## src/rtl/timer_pkg.sv

```systemverilog
`default_nettype none
// ============================================================================
//  Module   : timer_pkg
//  Purpose  : Shared BCD constants and counter-width helper for the
//             timer_digit_scan block.
//  Revision : 1.0  initial release
// ============================================================================
package timer_pkg;

  localparam int           BCD_W    = 4;
  localparam logic [3:0]   BCD_MAX  = 4'd9;
  localparam logic [3:0]   BCD_ZERO = 4'd0;

  // Bits needed to hold 0..modulus-1; never less than one bit.
  function automatic int cnt_width(input int modulus);
    return (modulus <= 2) ? 1 : $clog2(modulus);
  endfunction

endpackage
`default_nettype wire

```

## src/rtl/bcd_decade_cell.sv

```systemverilog
`default_nettype none
// ============================================================================
//  Module   : bcd_decade_cell
//  Purpose  : One BCD decade register with synchronous clear, increment /
//             decrement qualifiers and a ripple carry/borrow in and out.
//  Revision : 1.0  initial release
// ============================================================================
module bcd_decade_cell
  import timer_pkg::*;
(
  input  logic             clk,
  input  logic             rst,
  input  logic             clr_i,
  input  logic             inc_i,
  input  logic             dec_i,
  input  logic             cin_i,
  output logic [BCD_W-1:0] val_q_o,
  output logic [BCD_W-1:0] val_d_o,
  output logic             cout_o
);

  logic [BCD_W-1:0] val_q;
  logic [BCD_W-1:0] val_d;

  // Next decade value and carry/borrow; out-of-range values fold back to 0..9.
  always_comb begin
    val_d  = val_q;
    cout_o = 1'b0;
    if (clr_i) begin
      val_d = BCD_ZERO;
    end else if (cin_i && inc_i) begin
      if (val_q >= BCD_MAX) begin
        val_d  = BCD_ZERO;
        cout_o = 1'b1;
      end else begin
        val_d = val_q + 4'd1;
      end
    end else if (cin_i && dec_i) begin
      if (val_q == BCD_ZERO) begin
        val_d  = BCD_MAX;
        cout_o = 1'b1;
      end else if (val_q > BCD_MAX) begin
        val_d = BCD_MAX;
      end else begin
        val_d = val_q - 4'd1;
      end
    end
  end

  // Decade storage.
  always_ff @(posedge clk or posedge rst) begin
    if (rst) val_q <= BCD_ZERO;
    else     val_q <= val_d;
  end

  assign val_q_o = val_q;
  assign val_d_o = val_d;

endmodule
`default_nettype wire

```

## src/rtl/timer_digit_scan.sv

```systemverilog
`default_nettype none
// ============================================================================
//  Module   : timer_digit_scan
//  Purpose  : NUM_DIGITS-decade BCD up/down counter advanced by a prescaler,
//             time-multiplexed onto one shared BCD-to-7-segment decoder.
//  Options  : TIMER_LEADING_ZERO_BLANK_EN - blank leading zero decades.
//  Revision : 1.0  initial release
// ============================================================================
module timer_digit_scan
  import timer_pkg::*;
#(
  parameter int NUM_DIGITS = 4,
  parameter int PRESCALE   = 1000,
  parameter int SCAN_DIV   = 64
) (
  input  logic                        clk,
  input  logic                        rst,
  input  logic                        run,
  input  logic                        clear,
  input  logic                        up,
  output logic [BCD_W-1:0]            bcd_out,
  output logic                        digit_en,
  output logic [NUM_DIGITS-1:0]       digit_sel,
  output logic [BCD_W*NUM_DIGITS-1:0] count_value,
  output logic                        wrap
);

  localparam int                PRESC_W    = cnt_width(PRESCALE);
  localparam int                SCAN_W     = cnt_width(SCAN_DIV);
  localparam int                IDX_W      = cnt_width(NUM_DIGITS);
  localparam logic [PRESC_W-1:0] PRESC_LAST = PRESC_W'(PRESCALE - 1);
  localparam logic [SCAN_W-1:0]  SCAN_LAST  = SCAN_W'(SCAN_DIV - 1);
  localparam logic [IDX_W-1:0]   IDX_LAST   = IDX_W'(NUM_DIGITS - 1);

  logic [PRESC_W-1:0]            presc_q, presc_d;
  logic [SCAN_W-1:0]             scan_q, scan_d;
  logic [IDX_W-1:0]              idx_q, idx_d;
  logic [BCD_W*NUM_DIGITS-1:0]   count_q, count_d;
  logic                          tick, inc, dec, top_cout;
  logic                          wrap_q;
  logic [BCD_W-1:0]              bcd_q, bcd_d;
  logic                          en_q, en_d;
  logic [NUM_DIGITS-1:0]         sel_q, sel_d;

  assign tick = run && (presc_q == PRESC_LAST);
  assign inc  = tick && up;
  assign dec  = tick && !up;

  // Prescaler: advances only while running, clear forces it back to zero.
  always_comb begin
    presc_d = presc_q;
    if (clear)      presc_d = '0;
    else if (tick)  presc_d = '0;
    else if (run)   presc_d = presc_q + PRESC_W'(1);
  end

  // Decade chain: each cell steps when every lower decade carries/borrows.
  for (genvar i = 0; i < NUM_DIGITS; i++) begin : g_dec
    logic cin;
    logic cout;
    if (i == 0) begin : g_lsd
      assign cin = 1'b1;
    end else begin : g_upper
      assign cin = g_dec[i-1].cout;
    end
    bcd_decade_cell u_cell (
      .clk     (clk),
      .rst     (rst),
      .clr_i   (clear),
      .inc_i   (inc),
      .dec_i   (dec),
      .cin_i   (cin),
      .val_q_o (count_q[i*BCD_W +: BCD_W]),
      .val_d_o (count_d[i*BCD_W +: BCD_W]),
      .cout_o  (cout)
    );
  end

  assign top_cout = g_dec[NUM_DIGITS-1].cout;

  // Scan timing: free-running slot counter stepping the digit index.
  always_comb begin
    scan_d = scan_q + SCAN_W'(1);
    idx_d  = idx_q;
    if (scan_q == SCAN_LAST) begin
      scan_d = '0;
      idx_d  = (idx_q == IDX_LAST) ? '0 : idx_q + IDX_W'(1);
    end
  end

  // Display word for the current index, taken from the next count so the
  // nibble changes in the same cycle as count_value.
  always_comb begin
`ifdef TIMER_LEADING_ZERO_BLANK_EN
    logic higher_nz;
    higher_nz = 1'b0;
`endif
    bcd_d = BCD_ZERO;
    sel_d = '0;
    en_d  = 1'b1;
`ifdef TIMER_LEADING_ZERO_BLANK_EN
    en_d  = 1'b0;
`endif
    for (int i = NUM_DIGITS - 1; i >= 0; i--) begin
`ifdef TIMER_LEADING_ZERO_BLANK_EN
      higher_nz = higher_nz || (count_d[i*BCD_W +: BCD_W] != BCD_ZERO);
`endif
      if (idx_q == IDX_W'(i)) begin
        bcd_d    = count_d[i*BCD_W +: BCD_W];
        sel_d[i] = 1'b1;
`ifdef TIMER_LEADING_ZERO_BLANK_EN
        en_d     = higher_nz || (i == 0);
`endif
      end
    end
  end

  // State and registered outputs.
  always_ff @(posedge clk or posedge rst) begin
    if (rst) begin
      presc_q <= '0;
      scan_q  <= '0;
      idx_q   <= '0;
      wrap_q  <= 1'b0;
      bcd_q   <= BCD_ZERO;
      en_q    <= 1'b0;
      sel_q   <= '0;
    end else begin
      presc_q <= presc_d;
      scan_q  <= scan_d;
      idx_q   <= idx_d;
      wrap_q  <= top_cout;
      bcd_q   <= bcd_d;
      en_q    <= en_d;
      sel_q   <= sel_d;
    end
  end

  assign bcd_out     = bcd_q;
  assign digit_en    = en_q;
  assign digit_sel   = sel_q;
  assign count_value = count_q;
  assign wrap        = wrap_q;

endmodule
`default_nettype wire
```

## config.mk

```make
export PLATFORM = ihp-sg13g2
export DESIGN_NAME = timer_digit_scan
export DESIGN_NICKNAME = d
export VERILOG_FILES = /design/src/rtl/timer_pkg.sv /design/src/rtl/bcd_decade_cell.sv /design/src/rtl/timer_digit_scan.sv
export SDC_FILE = /design/constraint.sdc
export NUM_CORES = 1
export LEC_CHECK = 0
export BUFFER_PORTS_ARGS = -buffer_cell sg13g2_buf_4
export CORE_ASPECT_RATIO = 0.9
export CORE_MARGIN = 35
export CORE_UTILIZATION = 55
export CTS_CLUSTER_DIAMETER = 100
export DETAILED_ROUTE_END_ITERATION = 12
export MAX_ROUTING_LAYER = Metal4
export PLACE_DENSITY_LB_ADDON = 0.25
export SYNTH_ARGS = -nofsm -noshare
export SYNTH_HDL_FRONTEND = slang
export SYNTH_HIERARCHICAL = 1
export SYNTH_SLANG_ARGS = --single-unit
```

## constraint.sdc

```tcl
create_clock -name clk -period 3.75 [get_ports clk]
set_input_delay 0.1875 -clock clk [delete_from_list [all_inputs] [get_ports clk]]
set_output_delay 0.1875 -clock clk [all_outputs]
set_load 0.05 [all_outputs]
```

==> results.sh, run 1 <==
export IMPL_path_delay_family="simple AND/OR/NAND/NOR gates"
export IMPL_htreeDepth=3
export IMPL_die_area_sq_um=26950
export IMPL_crit_start="presc_q[0]$_DFFE_PP0P_"
export IMPL_ys_types=29
export IMPL_diodes=0
export IMPL_slew_violations=0
export IMPL_grt_pass1_vias=2445
export IMPL_root_buffer="buf_4"
export IMPL_peakVddDrop_v=0.001745
export IMPL_cts_sinks=44
export IMPL_final_nets=386
export IMPL_path_max_fanout=8
export IMPL_core_area_sq_um=8223
export IMPL_postCtsSetupBuffers=0
export IMPL_cts_resized=0
export IMPL_p_leak_nw=193.6
export IMPL_tightestPinTransition_ns=0.2959
export IMPL_synth_seq_cells=44
export IMPL_grt_ovfl_total=0
export IMPL_clockBufferDepth=2
export IMPL_syn_area_per_cell_sq_um=15.51
export IMPL_num_rows=22
export IMPL_ctsHoldBuffers=0
export IMPL_final_core_util_pct=67.87
export IMPL_clk_pin_slew_worst_paths_ns=0.04
export IMPL_die_width_microns=169.2
export IMPL_drtPass1Iterations=4
export IMPL_drcViolationCount=0
export IMPL_yosysSeqAreaShare_pct=44.27
export IMPL_post_route_period_util_pct=71.68
export IMPL_wl_microns=9249
export IMPL_clock_skew_ns=0.007208
export IMPL_slew_headroom_pct=88.20
export IMPL_path_common_cell="a21oi_1"
export IMPL_fmax_ghz=0.3720
export IMPL_hold_start="run"
export IMPL_nWellTaps=0
export IMPL_numPortBuffers=30
export IMPL_worstPathCellList="nand4_1 -> or4_1 -> nor2_1 -> nor2b_1 -> nand3b_1 -> a21oi_1 -> nand2b_1 -> a21oi_1 -> nand2b_1 -> a21oi_1 -> buf_1 -> nor2b_1 -> mux2_1 -> a22oi_1 -> o21ai_1 -> mux4_1"
export IMPL_routabilityCongestion=0.6091
export IMPL_final_area_sq_um=5581
export IMPL_track_usage_pct=6.509
export IMPL_drv_fanout=0
export IMPL_hold_class="in2reg"
export IMPL_initialDrtViolationCount=138
export IMPL_fin_crit_ns=2.688
export IMPL_cp_required_ns=3.86
export IMPL_r2r_start="presc_q[0]$_DFFE_PP0P_"
export IMPL_placed_area_sq_um=5429
export IMPL_crit_type="reg2reg"
export IMPL_chipHeight_microns=159.3
export IMPL_rsz0062_at_grt="false"
export IMPL_yosysWarnings=7
export IMPL_grt_start_max_net_pins=9
export IMPL_setup_viol=0
export IMPL_drv_cap=0
export IMPL_start_util_pct=59.22
export IMPL_cp_start_kind="flop"
export IMPL_ant_nets=0
export IMPL_grt_pass1_wl_microns=14870
export IMPL_syn_to_final_growth_pct=14.60
export IMPL_clkLatencyLatePin_ns=0.24
export IMPL_drive_above_1_share_pct=12.79
export IMPL_synth_top_flop_cell="dfrbpq_1"
export IMPL_vias=2403
export IMPL_worstSetupEndpointType="flop"
export IMPL_syn_instance_count=314
export IMPL_hold_violations=0
export IMPL_cpPeakStageDelay_ns=0.29
export IMPL_cts_tree="built"
export IMPL_power_density_nw_per_um2=152.3
export IMPL_finalSetupTns_ns=0
export IMPL_avgViaCountPerCell=6.274
export IMPL_hpwlAfterDp_microns=7441
export IMPL_slowest_stage="or4_1"
export IMPL_netlist_area_sq_um=4870
export IMPL_grt_antenna_before_repair=0
export IMPL_ios=31
export IMPL_critPathBufInv=1
export IMPL_worst_ep_arrival_time_ns=2.80
export IMPL_n_fill_cell=408
export IMPL_wl_per_cell_microns=24.15
export IMPL_numCtsBuffers=9
export IMPL_run_status="completed"
-- placed cells by master, fill, tap and decap left out, drive strengths merged, types with 3 or more instances in the layout --
| master | instances |
|---|---|
| inv | 35 |
| and2 | 15 |
| nor4 | 3 |
| mux4 | 4 |
| nor2b | 18 |
| xnor2 | 15 |
| tiehi | 10 |
| nor3 | 9 |
| dfrbpq | 44 |
| nand4 | 7 |
| a221oi | 4 |
| a21oi | 14 |
| mux2 | 4 |
| nand2b | 7 |
| nand3 | 19 |
| o21ai | 28 |
| nor2 | 28 |
| a22oi | 12 |
| buf | 62 |
| nand3b | 5 |
| nand2 | 22 |
| or2 | 8 |
| xor2 | 9 |
-- layout make-up --
| class | instances | area, sq um | area share, % |
|---|---|---|---|
| clock buffer | 9 | 130.6 | 2.341 |
| inverter | 31 | 168.7 | 3.023 |
| sequential | 44 | 2156 | 38.62 |
| clock inverter | 4 | 21.77 | 0.3901 |
| multi-input combinational | 232 | 2429 | 43.53 |
| timing repair buffer | 53 | 602.4 | 10.79 |
| tie | 10 | 72.58 | 1.300 |
-- flip-flops by register name (all words and copies together), names as in the netlist --
name / cells
digit_en: 1
wrap: 1
digit_sel: 4
idx_q: 2
bcd_out: 4
presc_q: 10
g_dec.u_cell/val_q_o: 16
scan_q: 6
-- report_power, final --
part | total (mW) | internal (mW) | switching (mW)
Combinational | 0.0221 | 0.00699 | 0.0150
Sequential | 0.631 | 0.630 | 0.00185
Clock | 0.196 | 0.0913 | 0.105
-- metrics by stage --
step	hold slack, ns	total power [mW]	worst slack, ns	instances
CTS	0.1405	0.8536	1.090	383
global placement	0.2710	0.6610	1.137	370
finish	0.1541	0.8500	1.062	383
global route	0.1234	0.8740	0.8271	383
detailed placement	0.2760	0.6613	1.093	370
floorplan	0.2374	0.6503	0.6926	323
-- final timing paths --
check / end / slack (ns) / cells past startpoint
min in group asynchronous: g_dec[3].u_cell/val_q_o[0]$_DFF_PP0_ / 0.25 / 2
setup / recovery: bcd_out[1]$_DFF_PP0_ / 1.06 / 16
max in group asynchronous: digit_en$_DFF_PP0_ / 2.97 / 4
setup reg to reg: bcd_out[1]$_DFF_PP0_ / 1.06 / 16
hold / removal: presc_q[0]$_DFFE_PP0P_ / 0.15 / 3
hold reg to reg: scan_q[4]$_DFF_PP0_ / 0.29 / 1
-- cell families (layout without fill, tap and decap cells) --
group / Yosys count / in the layout / synth area share (%)
flip-flops: 44 / 44 / 44.27
AO/OA/AOI/OAI: 58 / 58 / 11.80
other: 1 / 10 / 0.1490
XOR/XNOR: 24 / 24 / 7.154
buffers and inverters: 37 / 97 / 5.701
multiplexers: 8 / 8 / 4.620
AND/OR/NAND/NOR: 142 / 142 / 26.31
-- cell usage after synthesis (5+ instances only) --
| cell type | n | area [sq um] |
|---|---|---|
| dfrbpq_1 | 44 | 2156 |
| nor3_1 | 5 | 45.36 |
| nand3_1 | 19 | 172.4 |
| nand2_1 | 22 | 159.7 |
| xnor2_1 | 15 | 217.7 |
| nand2b_1 | 6 | 54.43 |
| nand3b_1 | 5 | 63.50 |
| xor2_1 | 9 | 130.6 |
| nor2_1 | 28 | 203.2 |
| o21ai_1 | 28 | 254.0 |
| inv_1 | 31 | 168.7 |
| and2_1 | 15 | 136.1 |
| nor2b_1 | 18 | 163.3 |
| a22oi_1 | 12 | 130.2 |
| nand4_1 | 7 | 76.20 |
| a21oi_1 | 13 | 117.9 |
-- layer usage --
layer | share of wire, % | vias up | track usage [%] | wire length, microns
Metal1 | - | 1239 | - | -
Metal2 | 46 | 1094 | 10.09 | 4211
Metal3 | 50 | 70 | 8.876 | 4644
Metal4 | 4.2 | 0 | 0 | 393
Metal5 | 0 | - | - | 0
-- tightest hold or removal path: cells and delay by family --
family / cells / cell delay [ns]
xor gates and xnor gates: 1 / 0.07
buffers and inverters: 1 / 0.07
and+or+nand+nor: 1 / 0.03
Note: power is estimated with default switching activity, not from simulation.
==> run 2, diff against run 1 <==
- clock period: 3.75 -> 2.5 ns (I/O delays scaled with it)
==> run 2 against run 1 <==
  * Clock-buffer cell count stayed put
  * Die area stayed put
  * Critical path type unchanged
  * Highest routed layer unchanged
  * Clock skew is 0.0016 ns higher
  * Sequential share of layout area down 0.36 points
  * Non-clock buffer count up 4
==> results.sh, run 2 (same netlist as run 1, synthesis figures left out) <==
export IMPL_worstSetupEndpointType="flop"
export IMPL_crit_type="reg2reg"
export IMPL_clk_pin_slew_worst_paths_ns=0.05
export IMPL_numPortBuffers=30
export IMPL_cts_tree="built"
export IMPL_num_rows=22
export IMPL_rsz0062_at_grt="false"
export IMPL_cpPeakStageDelay_ns=0.29
export IMPL_grt_antenna_before_repair=0
export IMPL_hold_start="run"
export IMPL_core_area_sq_um=8223
export IMPL_wl_microns=9615
export IMPL_ios=31
export IMPL_hpwlAfterDp_microns=7563
export IMPL_rrSetupSlack_ns=0.13
export IMPL_final_nets=390
export IMPL_tightestPinTransition_ns=0.2740
export IMPL_finalSetupTns_ns=0
export IMPL_run_status="completed"
export IMPL_n_fill_cell=404
export IMPL_nWellTaps=0
export IMPL_placed_area_sq_um=5460
export IMPL_cp_required_ns=2.62
export IMPL_numCtsBuffers=9
export IMPL_drive_above_1_share_pct=13.95
export IMPL_grt_pass1_wl_microns=15080
export IMPL_vias=2398
export IMPL_p_leak_nw=189.8
export IMPL_routabilityCongestion=0.5893
export IMPL_grt_start_max_net_pins=9
export IMPL_worstPathCellList="nand4_1 -> or4_1 -> nor2_2 -> nor2b_1 -> nand3b_1 -> a21oi_2 -> nand2b_1 -> a21oi_2 -> nand2b_1 -> a21oi_2 -> buf_1 -> inv_1 -> nor3_1 -> a22oi_1 -> a21oi_1 -> mux4_1"
export IMPL_root_buffer="buf_4"
export IMPL_instances_no_fill=387
export IMPL_hold_violations=0
export IMPL_cts_sinks=44
export IMPL_slew_headroom_pct=89.07
export IMPL_slew_violations=0
export IMPL_dp_cells=371
export IMPL_grt_pass1_vias=2396
export IMPL_drv_fanout=0
export IMPL_setup_viol=0
export IMPL_worst_ep_arrival_time_ns=2.48
export IMPL_initialDrtViolationCount=193
export IMPL_drtPass1Iterations=4
export IMPL_slowest_stage="or4_1"
export IMPL_timing_final_ws_setup_ns=0.1306
export IMPL_syn_to_final_growth_pct=15.69
export IMPL_hold_path_end="presc_q[0]$_DFFE_PP0P_"
export IMPL_avgViaCountPerCell=6.196
export IMPL_fin_crit_ns=2.369
export IMPL_r2r_start="presc_q[0]$_DFFE_PP0P_"
export IMPL_drv_cap=0
export IMPL_cp_start_kind="flop"
export IMPL_cts_resized=0
export IMPL_peakVddDrop_v=0.002734
export IMPL_ant_nets=0
export IMPL_final_area_sq_um=5634
export IMPL_track_usage_pct=6.627
export IMPL_largest_reg_flops=16
export IMPL_path_common_cell="a21oi_2"
export IMPL_clkLatencyLatePin_ns=0.23
export IMPL_drcViolationCount=0
export IMPL_place_ws_ns=0.2012
export IMPL_chipHeight_microns=159.3
export IMPL_post_route_period_util_pct=94.78
export IMPL_grt_ovfl_total=0
export IMPL_htreeDepth=3
export IMPL_total_power_mw=1.276
export IMPL_fmax_ghz=0.4220
export IMPL_die_area_sq_um=26950
export IMPL_die_width_microns=169.2
export IMPL_clock_skew_ns=0.008778
export IMPL_clockBufferDepth=2
export IMPL_reg2reg_to="bcd_out[3]$_DFF_PP0_"
export IMPL_final_common_cell="dfrbpq_1"
export IMPL_wl_per_cell_microns=24.84
export IMPL_power_density_nw_per_um2=226.6
export IMPL_start_util_pct=59.22
export IMPL_ff2ff_path_depth=16
export IMPL_hold_class="in2reg"
export IMPL_diodes=0
export IMPL_path_max_fanout=7
export IMPL_layout_common_cells="dfrbpq_1 (44), buf_4 (39), inv_1 (35)"
export IMPL_hold_path_depth=3
==> run 2: what timing repair did <==
| action | CTS | global route |
|---|---|---|
| setup endpoints to repair | 0 | 1 |
| setup buffers | 0 | 3 |
| hold buffers | 0 | 0 |
==> run 2: layer usage <==
layer | track usage, % | share of wire, % | wire, microns
Metal2 | 11.36 | 52 | 4993
Metal3 | 8.154 | 45 | 4362
Metal4 | 0 | 2.7 | 259
Metal5 | - | 0 | 0
==> run 2: worst max-delay path: cells and delay by family, from the launching register on <==
kind	cells	cell delay [ns]
multiplexers	1	0.19
AND/OR/NAND/NOR	8	1.13
flip-flops	1	0.25
buffers and inverters	2	0.16
AO/OA/AOI/OAI	5	0.51
==> run 2: cell type report <==
class	instances	area [sq um]	share of cell area, %
multi-input combinational	232	2453	43.54
clock buffer	9	130.6	2.319
tie	10	72.58	1.288
clock inverter	4	21.77	0.3865
timing repair buffer	57	631.4	11.21
inverter	31	168.7	2.995
sequential	44	2156	38.26
==> run 2: report_power, final <==
part | switching [mW] | internal [mW]
Clock | 0.159 | 0.137
Combinational | 0.0228 | 0.0105
Sequential | 0.00304 | 0.944
==> run 2: worst max-delay path by stage <==
stage	start	to	slack (ns)	cells past startpoint
finish	presc_q[0]$_DFFE_PP0P_	bcd_out[3]$_DFF_PP0_	0.13	16
global route	presc_q[0]$_DFFE_PP0P_	bcd_out[1]$_DFF_PP0_	0.002	14
CTS	presc_q[0]$_DFFE_PP0P_	bcd_out[1]$_DFF_PP0_	0.17	15
detailed placement	presc_q[0]$_DFFE_PP0P_	bcd_out[1]$_DFF_PP0_	0.20	15
global placement	presc_q[0]$_DFFE_PP0P_	bcd_out[1]$_DFF_PP0_	0.27	14
floorplan	presc_q[0]$_DFFE_PP0P_	bcd_out[1]$_DFF_PP0_	0.001	15
==> run 2: metrics by stage <==
step | hold WS [ns] | util [%]
2_1_floorplan | 0.1749 | -
3_3_place_gp | 0.2692 | 66.39
3_5_place_dp | 0.2733 | 66.39
4_1_cts | 0.1216 | 68.25
5_1_grt | 0.1036 | 68.51
6_report | 0.1140 | 68.51
==> run 3, diff against run 2 <==
- GPL_TIMING_DRIVEN: not set -> 0
==> run 3 against run 2 <==
  * Via count rose by 8.3%
  * Die area did not move
  * Critical path depth rose by 1
  * Sequential power barely moved
  * Combinational power rose by 12%
  * Non-clock buffer count rose by 49
  * Flip-flop and latch count did not move
  * Global-route usage rose by 0.34 points
  * Clock skew fell by 0.0012 ns
  * Critical endpoint is now bcd_out[0]$_DFF_PP0_
==> results.sh, run 3 (same netlist as run 1, synthesis figures left out) <==
export IMPL_slew_headroom_pct=88.32
export IMPL_drt_metal2_wl_microns=5375
export IMPL_numPortBuffers=30
export IMPL_htreeDepth=3
export IMPL_vias=2597
export IMPL_clock_skew_ns=0.007612
export IMPL_die_width_microns=169.2
export IMPL_grt_ovfl_total=0
export IMPL_initialDrtViolationCount=239
export IMPL_drv_fanout=0
export IMPL_whs_ns=0.1075
export IMPL_grt_antenna_before_repair=0
export IMPL_clock_power_share_pct=22.9
export IMPL_track_usage_pct=6.967
export IMPL_setup_viol=0
export IMPL_clockBufferDepth=2
export IMPL_ant_nets=0
export IMPL_tightestPinTransition_ns=0.2929
export IMPL_worstSetupEndpointType="flop"
export IMPL_p_sw_share_pct=14.26
export IMPL_crit_type="reg2reg"
export IMPL_power_switching_mw=0.1821
export IMPL_timing_final_ws_setup_ns=0.01583
export IMPL_drive_above_1_share_pct=17.89
export IMPL_grt_start_max_net_pins=9
export IMPL_ios=31
export IMPL_worst_ep_arrival_time_ns=2.59
export IMPL_run_status="completed"
export IMPL_cp_required_ns=2.60
export IMPL_clkLatencyLatePin_ns=0.23
export IMPL_drtPass1Iterations=4
export IMPL_peakVddDrop_v=0.001828
export IMPL_clk_pin_slew_worst_paths_ns=0.04
export IMPL_num_rows=22
export IMPL_root_buffer="buf_4"
export IMPL_finalSetupTns_ns=0
export IMPL_cts_tree="built"
export IMPL_die_area_sq_um=26950
export IMPL_post_route_period_util_pct=99.37
export IMPL_drv_cap=0
export IMPL_place_ws_ns=-0.7591
export IMPL_rsz0062_at_grt="true"
export IMPL_chipHeight_microns=159.3
export IMPL_final_common_cell="buf_1"
export IMPL_p_int_mw=1.094
export IMPL_drcViolationCount=0
export IMPL_hold_violations=0
export IMPL_core_area_sq_um=8223
export IMPL_power_frac_seq_pct=74.1
export IMPL_largest_reg_flops=16
export IMPL_fin_crit_ns=2.484
export IMPL_fmax_ghz=0.4025
export IMPL_layout_common_cells="buf_1 (67), buf_4 (39), dfrbpq_1 (38)"
export IMPL_numCtsBuffers=9
export IMPL_p_leak_nw=169.5
export IMPL_metal4_length_microns=420
export IMPL_pwr_share_comb_pct=2.9
export IMPL_power_density_nw_per_um2=207.0
export IMPL_path_max_fanout=7
export IMPL_dp_cells=379
export IMPL_diodes=0
export IMPL_cp_start_kind="flop"
export IMPL_start_util_pct=59.22
export IMPL_hpwlAfterDp_microns=7333
export IMPL_instances_no_fill=436
export IMPL_slew_violations=0
export IMPL_wl_per_cell_microns=23.68
export IMPL_avgViaCountPerCell=5.956
export IMPL_grt_pass1_vias=2582
export IMPL_total_power_mw=1.277
export IMPL_nWellTaps=0
export IMPL_hold_class="in2reg"
export IMPL_wl_microns=10320
export IMPL_final_nets=439
export IMPL_grt_pass1_wl_microns=16240
export IMPL_wl_metal3_microns=4528
export IMPL_syn_to_final_growth_pct=26.68
export IMPL_cts_sinks=44
export IMPL_n_fill_cell=358
export IMPL_routabilityCongestion=0.5867
run 3: cell count changes in the layout (fill, tap and decap cells not counted), moves of 6 or more:
cell,change
buf_1,+40
buf_8,+8
dfrbpq_1,-6
dfrbpq_2,+6
nor2b_1,-6
nor2b_2,+6
run 3: layer usage:
layer | up-vias | track usage, % | share of wire [%]
Metal1 | 1341 | - | -
Metal2 | 1166 | 12.42 | 52
Metal3 | 90 | 8.180 | 44
Metal4 | 0 | 0.01596 | 4.1
Metal5 | - | - | 0
run 3: worst paths after layout:
check                                       start                                    to  slack (ns)  cells past startpoint
setup / recovery           presc_q[0]$_DFFE_PP0P_                  bcd_out[0]$_DFF_PP0_        0.02                     17
hold / removal                                run                presc_q[0]$_DFFE_PP0P_        0.11                      3
setup reg to reg           presc_q[0]$_DFFE_PP0P_                  bcd_out[0]$_DFF_PP0_        0.02                     17
hold reg to reg               scan_q[3]$_DFF_PP0_                   scan_q[3]$_DFF_PP0_        0.28                      1
max in group asynchronous                     rst                    digit_en$_DFF_PP0_        1.88                      4
min in group asynchronous                     rst  g_dec[2].u_cell/val_q_o[0]$_DFF_PP0_        0.18                      2
run 3: metrics by stage:
step                area [sq um]  utilization (%)
floorplan                   4959                -
global placement            5394            65.60
detailed placement          5583            67.90
CTS                         6145            74.74
global route                6169            75.02
finish                      6169            75.02
run 3: timing repair:
item | in CTS | in global routing
gates resized for setup | 25 | 5
pin swaps | 14 | 8
endpoints found under the setup margin | 13 | 13
hold buffers | 0 | 0
setup buffers | 44 | 9
run 3: power by group through the flow:
stage	Clock [mW]	Combinational (mW)	Sequential [mW]
after floorplan	0	0.0154	0.960
after global placement	0	0.0294	0.959
after detailed placement	0	0.0330	0.959
after CTS	0.295	0.0365	0.947
after global routing	0.319	0.0412	0.946
final	0.293	0.0372	0.947
run 3: area by class of cell:
class	instances	area, sq um	share of cell area, %
inverters	31	168.7	2.735
flip-flops and latches	44	2166	35.12
tie cells	10	72.58	1.176
plain buffers	6	108.9	1.765
multi-input cells	232	2489	40.35
clock inverters	4	21.77	0.3529
clock buffers	9	130.6	2.118
repair buffers	100	1011	16.38
run 3: critical path, cell delays in order (launching register included):
cell	delay, ns
dfrbpq_2	0.19
nand4_1	0.14
or4_1	0.27
nor2_2	0.12
buf_8	0.10
nor2b_2	0.10
nand3b_1	0.11
a21oi_2	0.13
buf_8	0.10
nand2b_1	0.09
a21oi_2	0.13
nand2b_2	0.08
a21oi_2	0.10
buf_8	0.10
buf_1	0.08
o21ai_1	0.07
a221oi_1	0.23
mux4_1	0.24
